[src/rtl/imem_port_arbiter.sv]
// Arbitrates the instruction-memory port between fetch (read-only) and loader (read/write).
// Optional build macro: IMEM_ARB_MISALIGN_CHECK_EN rejects fetches whose address is not word aligned.
module imem_port_arbiter #(
    parameter int DATA_WIDTH = 32,
    parameter int ADDR_WIDTH = 32,
    parameter int MAX_WAIT   = 8
) (
    input  logic                    clk_i,
    input  logic                    rst_i,
    input  logic                    f_req_i,
    input  logic [ADDR_WIDTH-1:0]   f_addr_i,
    output logic                    f_gnt_o,
    output logic                    f_rvalid_o,
    output logic [DATA_WIDTH-1:0]   f_rdata_o,
    output logic                    f_err_o,
    input  logic                    l_req_i,
    input  logic                    l_we_i,
    input  logic [DATA_WIDTH/8-1:0] l_be_i,
    input  logic [ADDR_WIDTH-1:0]   l_addr_i,
    input  logic [DATA_WIDTH-1:0]   l_wdata_i,
    input  logic                    l_lock_i,
    output logic                    l_gnt_o,
    output logic                    l_rvalid_o,
    output logic [DATA_WIDTH-1:0]   l_rdata_o,
    output logic                    mem_req_o,
    output logic                    mem_we_o,
    output logic [DATA_WIDTH/8-1:0] mem_be_o,
    output logic [ADDR_WIDTH-1:0]   mem_addr_o,
    output logic [DATA_WIDTH-1:0]   mem_wdata_o,
    input  logic [DATA_WIDTH-1:0]   mem_rdata_i,
    output logic                    dbg_lock_o
);
    localparam int N_BYTES = DATA_WIDTH / 8;
    localparam int CW      = $clog2(MAX_WAIT + 1);

    // Handshake: a requester holds req and payload stable until gnt; gnt is combinational and
    // the transfer happens in the gnt cycle. The response (rvalid, rdata) follows one cycle later.
    typedef enum logic {ARB = 1'b0, LOCK = 1'b1} state_t;

    state_t                  state_q, state_d;
    logic [CW-1:0]           wait_q, wait_d;
    logic                    starved;
    logic                    f_win, l_win;
    logic                    f_misalign;
    logic                    f_rvalid_q, l_rvalid_q, err_q;
    logic [DATA_WIDTH-1:0]   rdata_q, rdata_d;

    assign starved = (wait_q == CW'(MAX_WAIT));

`ifdef IMEM_ARB_MISALIGN_CHECK_EN
    assign f_misalign = (f_addr_i[1:0] != 2'b00);
`else
    assign f_misalign = 1'b0;
`endif

    always_comb begin
        state_d = state_q;
        f_win   = 1'b0;
        l_win   = 1'b0;
        if (!rst_i) begin
            case (state_q)
                ARB: begin
                    if (l_req_i && (!f_req_i || starved)) begin
                        l_win = 1'b1;
                        if (l_lock_i) state_d = LOCK;
                    end else if (f_req_i) begin
                        f_win = 1'b1;
                    end
                end
                LOCK: begin
                    // Fetch is shut out; an idle loader cycle or an unlocked grant releases the port.
                    l_win = l_req_i;
                    if (!l_req_i || !l_lock_i) state_d = ARB;
                end
                default: state_d = ARB;
            endcase
        end
    end

    always_comb begin
        wait_d = '0;
        if (l_req_i && !l_win) wait_d = starved ? wait_q : wait_q + CW'(1);
    end

    always_comb begin
        mem_req_o   = 1'b0;
        mem_we_o    = 1'b0;
        mem_be_o    = '0;
        mem_addr_o  = '0;
        mem_wdata_o = '0;
        rdata_d     = mem_rdata_i;
        if (l_win) begin
            mem_req_o   = 1'b1;
            mem_we_o    = l_we_i;
            mem_be_o    = l_we_i ? l_be_i : {N_BYTES{1'b1}};
            mem_addr_o  = l_addr_i;
            mem_wdata_o = l_wdata_i;
            if (l_we_i) rdata_d = '0;
        end else if (f_win) begin
            if (f_misalign) begin
                rdata_d = '0;
            end else begin
                mem_req_o  = 1'b1;
                mem_be_o   = {N_BYTES{1'b1}};
                mem_addr_o = f_addr_i;
            end
        end
    end

    always_ff @(posedge clk_i) begin
        if (rst_i) begin
            state_q    <= ARB;
            wait_q     <= '0;
            f_rvalid_q <= 1'b0;
            l_rvalid_q <= 1'b0;
            err_q      <= 1'b0;
            rdata_q    <= '0;
        end else begin
            state_q    <= state_d;
            wait_q     <= wait_d;
            f_rvalid_q <= f_win;
            l_rvalid_q <= l_win;
            err_q      <= f_win && f_misalign;
            if (f_win || l_win) rdata_q <= rdata_d;
        end
    end

    assign f_gnt_o    = f_win;
    assign l_gnt_o    = l_win;
    assign f_rvalid_o = f_rvalid_q;
    assign l_rvalid_o = l_rvalid_q;
    assign f_rdata_o  = rdata_q;
    assign l_rdata_o  = rdata_q;
    assign f_err_o    = err_q;
    assign dbg_lock_o = (state_q == LOCK);

endmodule

[config.mk]
export PLATFORM = asap7
export DESIGN_NAME = imem_port_arbiter
export DESIGN_NICKNAME = d
export VERILOG_FILES = /design/src/rtl/imem_port_arbiter.sv
export SDC_FILE = /design/constraint.sdc
export NUM_CORES = 1
export LEC_CHECK = 0
export BUFFER_PORTS_ARGS = -buffer_cell BUFx2_ASAP7_75t_R
export CORE_ASPECT_RATIO = 0.9
export CORE_UTILIZATION = 50
export CORNER = TC
export DETAILED_ROUTE_END_ITERATION = 6
export GPL_TIMING_DRIVEN = 0
export PLACE_DENSITY = 0.89
export SETUP_SLACK_MARGIN = 40.0
export SYNTH_ARGS = -nofsm -noshare
export SYNTH_HDL_FRONTEND = slang
export SYNTH_SLANG_ARGS = --single-unit
export TNS_END_PERCENT = 10
[constraint.sdc]
# times in ps, capacitances in fF
create_clock -name clk_i -period 530 [get_ports clk_i]
set_input_delay 26.5 -clock clk_i [delete_from_list [all_inputs] [get_ports clk_i]]
set_output_delay 26.5 -clock clk_i [all_outputs]
set_load 2 [all_outputs]
==> metrics, run 1 <==
Final Total Pwr between 0.0002 and 0.0003 W; crit path max fanout 10; total CTS buffers 5; CTS tree done; Leak roughly 67 nW; die area 166 um2; chip height 12.3 um; setup violators final 0; Mapped Cells 433; Tmin final around 360 ps; DR vias/cell 7.17; Synth Flop Type DFFHQNx1; Filler Cell Count 530; total of max-cap violations 0; die span in x 13.5 um; CP Cell Sequence NAND2x2 -> OR4x1 -> BUFx3 -> BUFx6f -> AO33x2 -> BUFx2; crit start category flop; Non-Filler Instances 792; worst setup margin 169 ps; Adder-Cell Fraction of Synth Area 0%; Synth Register Bits 39; complex-gate fraction of the synthesized area approximately half; Critical Path RT 503 ps; pin count of the biggest net entering global routing 13; GR Layer Usage M2 between 20% and 30%; post-route DRC violation count 0; routability congestion estimate 0.649; Layout Skew 2.74 ps; Area contributors post-synth OA31x2, DFFHQNx1, BUFx2; CTS clk-pin slew, worst paths 25 ps; Clock Latency Late Sink 56 ps; Slew Viols, Final 0; H-tree depth 2; Layout area overhead 39.3%; post-synthesis simple-gate area fraction 13.0%; Root Buffer BUFx4; DRT antenna net count 0; Worst path top cell family by delay flip-flops; post-cts gate resize count 0; row cnt 37; Slew HR between 70 and 80%; status finished clean; slowest stage delay, CP roughly 80 ps; power density over cell area around 3500 nW/um2; Arr. time, crit path 334 ps; fraction of registers with async set/reset 0%; syn avg cell area 0.137 um2; Synth top area share 35.9%; GR Util M4 7.82%; clock buffer depth 2; Top Ports 278; worst IR drop on VDD 1010 uV; final worst path period share between 60% and 70%; Setup Buffers After CTS 0; All-Layer GR Usage 12.4%; total iterations of the first detailed-routing run 6; Core Box Area 114 um2; Worst Hold Slack roughly 15 ps; hold_buf cts 2; syn_nets 571; # diodes 0; Synth cell types 24; Setup TNS 0 ps; Fin. Hold Viols 0; Buf+Inv Stages, Crit Path 3; RSZ-0062 raised after global routing no; Initial DRC Count 128; Max stage delay cell, worst path DFFHQNx1; CP endpoint kind primary output; Nets 855; dpl hpwl 1.48 mm; Synth area leader OA31x2; synth cell count leaders OA31x2, BUFx2, AND3x1; largest family of logic cells by synthesized area compound AO/OA/AOI/OAI gates; Initial Util between 50% and 60%; GR Layer Usage M3 25.8%; sequential share of the synthesized area between 10% and 20%; cell count after placement 782; warnings from Yosys 1; area share of xor/xnor cells in the synthesized design 0.542%; FMAX 2770 MHz; Buffers on Ports 275; most frequent cell after synthesis OA31x2; worst slack at placement 236 ps; grt ovf 0; CTS Sinks 39; Top Usage Layer GRT M3; Mapped Area 59.2 um2; DR WL/cell between 2 and 2.5 um; Worst-Margin Slew 75.7 ps; layout cell share with drive strength beyond 1 73.4%; Crit Path Class reg2out; global-route wire length before repair around 2.7 mm; HP Class in2reg; DR vias about 5,700; Post-Route WL 1.74 mm; vias in the first global route around 5,600
-- registers in the layout, summed over array words and instances, names as in the netlist --
name	flops
l_rvalid_o	1
wait_q	4
f_rdata_o	32
f_rvalid_o	1
dbg_lock_o	1
-- layer usage --
metal,wire length (um),up-vias,part of all wire [%]
M7,0,-,0
M6,0,0,0
M5,156,2,9.0
M4,289,163,17
M3,822,535,47
M2,472,2809,27
M1,-,2172,-
-- power breakdown --
group | switching, W | leakage, nW | total (W) | internal (W)
clock network | 0.0000298 | 1.12 | 0.0000590 | 0.0000292
registers | 0.00000513 | 8.90 | 0.0000983 | 0.0000932
logic | 0.0000619 | 56.7 | 0.000133 | 0.0000714
total | 0.0000968 | 66.7 | 0.000291 | 0.000194
-- layout by cell type (no fill, tap or decap) --
cell type  synthesis  final
AO33x2            32     32
OR2x2              5      5
OA31x2            97     97
XNOR2x2            1      1
NAND2x1            1      1
BUFx3              5      5
BUFx2             83    360
AND3x1            69     69
BUFx6f             2      2
BUFx4f             5      6
INVx1             40     40
INVx3              0      1
AND4x1             1      1
DFFHQNx1          39     39
OAI21x1            1      1
BUFx10             0      1
OR3x1              1      1
AO32x1             4      4
AO31x2             1      1
TIELOx1            1      1
NAND2x2            1      1
AND2x2             8      8
INVx2              1      1
XOR2x2             1      1
OR4x1              1      1
AOI21x1           33     33
BUFx4              0      5
-- worst paths after layout --
path,startpoint,end,slack (ps),cells past startpoint
setup / recovery,wait_q[0],mem_addr_o[26],169,6
hold / removal,mem_rdata_i[29],f_rdata_o[29],15,3
setup reg to reg,wait_q[0],f_rdata_o[17],285,4
hold reg to reg,f_rdata_o[29],f_rdata_o[29],76,2
-- logic make-up (layout without fill, tap and decap cells) --
kind of cell	Yosys count	count (layout)
flip-flops	39	39
AND/OR/NAND/NOR	87	87
AO/OA/AOI/OAI	168	168
XOR/XNOR	2	2
other	1	1
buffers and inverters	136	421
-- final cells by class --
class / count / area [um2] / share of cell area [%]
tie: 1 / 0.0437 / 0.0531
clock inverter: 1 / 0.0729 / 0.0885
buffer: 95 / 7.36 / 8.93
clock buffer: 7 / 0.831 / 1.01
timing repair buffer: 277 / 20.2 / 24.5
multi-input combinational: 257 / 38.6 / 46.8
tap: 74 / 2.16 / 2.62
sequential: 39 / 11.4 / 13.8
inverter: 41 / 1.81 / 2.19
-- worst register-to-register path: cells and delay by family (launching register included) --
family | cells | stage delay (ps)
flops | 1 | 78
buf+inv | 1 | 51
compound gates | 2 | 68
simple gates | 1 | 37
-- through the flow --
step	utilization, %	area [um2]
floorplan	-	59.2
global placement	71.5	81.4
detailed placement	71.5	81.4
CTS	72.4	82.4
global route	72.4	82.4
finish	72.4	82.4
No activity file was read; power rests on OpenSTA's default activity.
==> run 2, diff against run 1 <==
--- a/config.mk
+++ b/config.mk
@@ -7,11 +7,11 @@
 export LEC_CHECK = 0
 export BUFFER_PORTS_ARGS = -buffer_cell BUFx2_ASAP7_75t_R
 export CORE_ASPECT_RATIO = 0.9
-export CORE_UTILIZATION = 50
+export CORE_UTILIZATION = 46
 export CORNER = TC
 export DETAILED_ROUTE_END_ITERATION = 6
 export GPL_TIMING_DRIVEN = 0
-export PLACE_DENSITY = 0.89
+export PLACE_DENSITY = 0.83
 export SETUP_SLACK_MARGIN = 40.0
 export SYNTH_ARGS = -nofsm -noshare
 export SYNTH_HDL_FRONTEND = slang
==> constraint.sdc (replaced) <==
# times in ps, capacitances in fF
create_clock -name clk_i -period 334 [get_ports clk_i]
set_input_delay 16.7 -clock clk_i [delete_from_list [all_inputs] [get_ports clk_i]]
set_output_delay 16.7 -clock clk_i [all_outputs]
set_load 2 [all_outputs]
==> metrics, run 2 (same netlist as run 1, synthesis figures left out) <==
Max stage delay cell, worst path DFFHQNx1; vias in the first global route 5,664 (+0.64%); most frequent cells in the layout BUFx2, OA31x2, AND3x1, INVx1, DFFHQNx1; die area 178 um2 (+7.3%); total CTS buffers 5 (unchanged); total of max-cap violations 0 (unchanged); Leak 74.0 nW (+11%); clock buffer depth 2 (unchanged); DR vias 5,745 (+1.1%); CTS tree done; slowest stage delay, CP 69 ps (-11 ps); CP Cell Sequence NAND2x2 -> OR4x1 -> BUFx6f -> BUFx6f -> AO33x2 -> BUFx6f; HP Class in2reg; CTS clk-pin slew, worst paths 24 ps (about the same); routability congestion estimate 0.624 (-3.9%); H-tree depth 2 (unchanged); reg2reg setup slack 95 ps (-190 ps); row cnt 39 (+5.4%); Slew Viols, Final 0 (unchanged); Top Ports 278 (unchanged); Clock Latency Late Sink 57 ps (about the same); DRT antenna net count 0 (unchanged); Hold Path End f_rdata_o[7]; RSZ-0062 raised after global routing yes; dpl hpwl 1.47 mm (-0.67%); layout cell share with drive strength beyond 1 74.0% (+0.61 points); Critical Path RT 317 ps (-186 ps); Buf+Inv Stages, Crit Path 3 (unchanged); Core Box Area 125 um2 (+9.9%); Worst-Margin Slew 76.8 ps (+1.08 ps); worst slack at placement 47.3 ps (-188 ps); CP endpoint kind primary output; Root Buffer BUFx4; DR WL/cell 2.20 um (-0.13%); hold_sp mem_rdata_i[7]; Worst path top cell family by delay flip-flops; Layout Skew 2.95 ps (+0.208 ps); Final Total Pwr 0.000455 W (+57%); final worst path period share 93.1%; total iterations of the first detailed-routing run 4 (-2); Arr. time, crit path 294 ps (-40 ps); Crit Path Class reg2out; grt ovf 0 (unchanged); chip height 12.8 um (+3.6%); FMAX 3220 MHz; status finished clean; All-Layer GR Usage 11.5% (-0.87 points); Post-Route WL 1.78 mm (+2.0%); Worst Hold Slack 5.86 ps (-8.73 ps); launch point of the worst reg-to-reg path dbg_lock_o; crit start category flop; leading cell type in the layout, fill and taps excluded BUFx2; crit path from wait_q[2]; Setup TNS 0 ps (unchanged); power density over cell area 5340 nW/um2 (+51%); FF-to-FF End f_rdata_o[6]; most frequent CP cell BUFx6f; global-route wire length before repair 2.68 mm (+0.86%); Non-Filler Instances 809 (+2.1%); crit path max fanout 5 (-5); cell count after placement 786 (+0.51%); Initial DRC Count 131 (+2.3%); Nets 868 (+1.5%); hold depth 3 (unchanged); DR vias/cell 7.10 (-1.0%); Initial Util 47.3% (-4.7 points); pin count of the biggest net entering global routing 13 (unchanged); Layout area overhead 44.0%; Tmin final ~310 ps; post-route DRC violation count 0 (unchanged); setup violators final 0 (unchanged); Fin. Hold Viols 0 (unchanged); Buffers on Ports 275 (unchanged); max reg flops 32 (unchanged); CTS Sinks 39 (unchanged); Reg2Reg Depth 6 (+2); # diodes 0 (unchanged); worst setup margin 23.2 ps (-146 ps); die span in x 14.0 um (+3.6%); worst IR drop on VDD 1920 uV (+89%); Slew HR 76.0% (-0.34 points)
## run 2: cell count changes in the layout (fill, tap and decap cells not counted), sizes merged
cell,before,now
INV,42,43
BUF,379,391
## run 2: worst max path at each step
stage	end	slack [ps]	cells after the start
final	mem_addr_o[24]	23	6
after floorplan	mem_addr_o[17]	85	5
after global placement	mem_addr_o[25]	48	6
after global routing	mem_addr_o[24]	17	6
after CTS	mem_addr_o[24]	24	6
after detailed placement	mem_addr_o[25]	47	6
## run 2: stage by stage
step                util, %  area [um2]
finish                 68.1        85.2
global route           68.1        85.2
CTS                    67.8        84.8
detailed placement     65.1        81.5
global placement       65.1        81.5
floorplan                 -        59.2
## run 2: timing repair
action                                  4_1_cts  5_1_grt
pin swaps                                     2        1
hold buffers                                  2        0
setup buffers                                10        2
gates resized for setup                      49        3
endpoints found under the setup margin       72       72
hold endpoints to repair                      1        0
cloned                                        1        0
## run 2: layer usage
layer | GRT usage (%) | vias up | routed length, um
M1 | - | 2198 | -
M2 | 19.6 | 2931 | 516
M3 | 23.8 | 464 | 847
M4 | 7.82 | 150 | 287
M5 | 5.29 | 2 | 125
M6 | 0 | 0 | 0
M7 | 0 | - | 0
## run 2: layout make-up
class                           instances  area, um2
Buffer                                 95       7.96
Tap cell                               78       2.27
Multi-Input combinational cell        257       38.6
Inverter                               41       1.87
Tie cell                                1     0.0437
Sequential cell                        39       11.4
Fill cell                             634       39.9
Clock inverter                          2      0.146
Timing Repair Buffer                  290       22.3
Clock buffer                            6      0.583
## run 2: power by group
group	internal [W]	leakage [nW]	switching, W
logic	0.000119	64.2	0.000100
clock network	0.0000325	0.819	0.0000476
registers	0.000148	8.95	0.00000793
total	0.000300	74.0	0.000156
## run 2: worst reg2reg max path: cells and delay by family (launching register included)
kind	cells	stage delay (ps)
AND/OR/NAND/NOR	1	29
buffers and inverters	3	77
AO/OA/AOI/OAI	2	67
flip-flops	1	55
==> run 3, diff against run 2 <==
--- a/config.mk
+++ b/config.mk
@@ -12,6 +12,7 @@
 export DETAILED_ROUTE_END_ITERATION = 6
 export GPL_TIMING_DRIVEN = 0
 export PLACE_DENSITY = 0.83
+export REMOVE_ABC_BUFFERS = 1
 export SETUP_SLACK_MARGIN = 40.0
 export SYNTH_ARGS = -nofsm -noshare
 export SYNTH_HDL_FRONTEND = slang
==> metrics, run 3 (same netlist as run 1, synthesis figures left out) <==
Critical Path RT 380 ps (+63 ps); row cnt 39 (unchanged); Nets 829 (-4.5%); internal power 0.000312 W (+4.1%); Initial DRC Count 124 (-5.3%); most frequent CP cell OA31x2; dpl hpwl 1.40 mm (-4.8%); Reg2Reg Depth 4 (-2); Worst path top cell family by delay simple AND/OR/NAND/NOR gates; total CTS buffers 5 (unchanged); Initial Util 47.3% (unchanged); H-tree depth 2 (unchanged); Layout Skew 3.87 ps (+0.924 ps); hold depth 3 (unchanged); CP Cell Sequence BUFx3 -> NAND2x1 -> OA31x2 -> OA31x2; leading cell type in the layout, fill and taps excluded BUFx2; RSZ-0062 raised after global routing yes; wl on M2 633 um (+23%); Worst Hold Slack 1.86 ps (-4.00 ps); Crit Path Class reg2reg; Critical Path Stages 4 (-2); total iterations of the first detailed-routing run 4 (unchanged); Psw 0.000163 W (+4.5%); Placed Area 76.2 um2 (-6.5%); wire length on M3 1.05 mm (+24%); die span in x 14.0 um (unchanged); CTS clk-pin slew, worst paths 26 ps (+2 ps); Root Buffer BUFx4; FMAX 3240 MHz (+0.78%); total of max-cap violations 0 (unchanged); routed wl M4 329 um (+15%); grt ovf 0 (unchanged); power density over cell area 5520 nW/um2 (+3.3%); Buf+Inv Stages, Crit Path 1 (-2); crit start category flop; CTS tree done; HP Class in2reg; Core Box Area 125 um2 (unchanged); slowest stage delay, CP 99 ps (+30 ps); Setup TNS 0 ps (unchanged); Worst-Margin Slew 215 ps (+138 ps); post-route DRC violation count 0 (unchanged); Filler Cell Count 545 (-14%); Clock Latency Late Sink 58 ps (about the same); Non-Filler Instances 770 (-4.8%); die area 178 um2 (unchanged); global-route wire length before repair 3.09 mm (+15%); Post-Route WL 2.15 mm (+21%); sequential fraction of design power 33.0% (-1.3 points); layout cell share with drive strength beyond 1 73.0% (-1.0 points); Tmin final 308 ps (-2.41 ps); Max stage delay cell, worst path NAND2x1; # diodes 0 (unchanged); Buffers on Ports 276 (+0.36%); DR vias 6,075 (+5.7%); Slew Viols, Final 0 (unchanged); routability congestion estimate 0.653 (+4.6%); cell count after placement 700 (-11%); Leak 72.5 nW (-1.9%); clock buffer depth 2 (unchanged); vias in the first global route 5,767 (+1.8%); Arr. time, crit path 355 ps (+61 ps); status finished clean; register area 11.5 um2 (+0.64%); Slew HR 32.8% (-43 points); most frequent cells in the layout BUFx2, OA31x2, AND3x1, INVx1, BUFx3; DR WL/cell 2.79 um (+27%); max reg flops 32 (unchanged); Clk pwr share 20.3% (+2.7 points); setup violators final 0 (unchanged); crit path max fanout 17 (+12); Layout area overhead 45.4%; final core area utilization 68.7% (+0.64 points); Top Ports 278 (unchanged); CTS Sinks 39 (unchanged); Switching Share 34.3% (+0.094 points); All-Layer GR Usage 13.6% (+2.1 points); CP endpoint kind flop; pin count of the biggest net entering global routing 77 (+64); design area 86.0 um2 (+0.94%); chip height 12.8 um (unchanged); Fin. Hold Viols 0 (unchanged); final worst path period share 92.3% (-0.72 points); DR vias/cell 7.89 (+11%); worst IR drop on VDD 2150 uV (+12%); DRT antenna net count 0 (unchanged); multi-input logic area 42.9 um2 (+11%); Combinational Power Share 46.7% (-1.4 points)
## run 3: cell types whose count changed in the layout (fill, tap and decap cells not counted), moves of 3 or more
cell,previous run,this run
BUFx2,337,265
DFFHQNx2,1,4
BUFx3,28,36
AO31x2,1,13
OR4x1,1,4
OR4x2,0,4
AND2x2,7,4
DFFHQNx1,38,34
## run 3: path summary, 6_finish.rpt
kind	start	endpoint	slack (ps)
worst max-delay path	wait_q[0]	f_rdata_o[4]	26
worst min-delay path	rst_i	f_rdata_o[3]	2
worst max register to register	wait_q[0]	f_rdata_o[4]	26
worst min register to register	f_rdata_o[4]	f_rdata_o[4]	76
## run 3: layer usage
layer,vias up,GRT usage (%),part of all wire (%)
M3,572,28.7,49
M6,0,0,0
M1,2180,-,-
M7,-,0,0
M5,0,5.29,6.0
M4,145,7.88,15
M2,3178,24.8,30
## run 3: worst register-to-register path: cells and delay by family, from the launching register on
kind	cells	stage delay, ps
AO/OA/AOI/OAI	2	91
AND/OR/NAND/NOR	1	99
buffers and inverters	1	32
flip-flops	1	76
## run 3: area by class of cell
cell class,count,share of cell area [%]
inverters,41,2.24
flip-flops and latches,39,13.3
repair inverters,2,0.170
tie cells,1,0.0509
clock buffers,7,0.966
clock inverters,1,0.0848
repair buffers,322,30.6
well taps,78,2.64
multi-input cells,279,49.9
## run 3: metrics by stage
stage	worst slack [ps]	power [W]
final	25.6	0.000474
after detailed placement	-132	0.000359
after global placement	-249	0.000353
after global routing	19.8	0.000487
after floorplan	-150	0.000269
after CTS	30.5	0.000465
## run 3: what timing repair did
action	in CTS	in global routing
cloned	23	3
gates resized for setup	35	17
hold buffers	2	0
pin swaps	7	2
hold endpoints to repair	1	0
setup endpoints to repair	108	84
setup buffers	20	14
## run 3: power by group through the flow
| stage | Combinational (W) | Sequential (W) | Clock [W] |
|---|---|---|---|
| 2_1_floorplan | 0.000108 | 0.000161 | 0 |
| 3_3_place_gp | 0.000190 | 0.000162 | 0 |
| 3_5_place_dp | 0.000196 | 0.000163 | 0 |
| 4_1_cts | 0.000213 | 0.000157 | 0.0000960 |
| 5_1_grt | 0.000229 | 0.000157 | 0.000101 |
| 6_report | 0.000221 | 0.000157 | 0.0000965 |
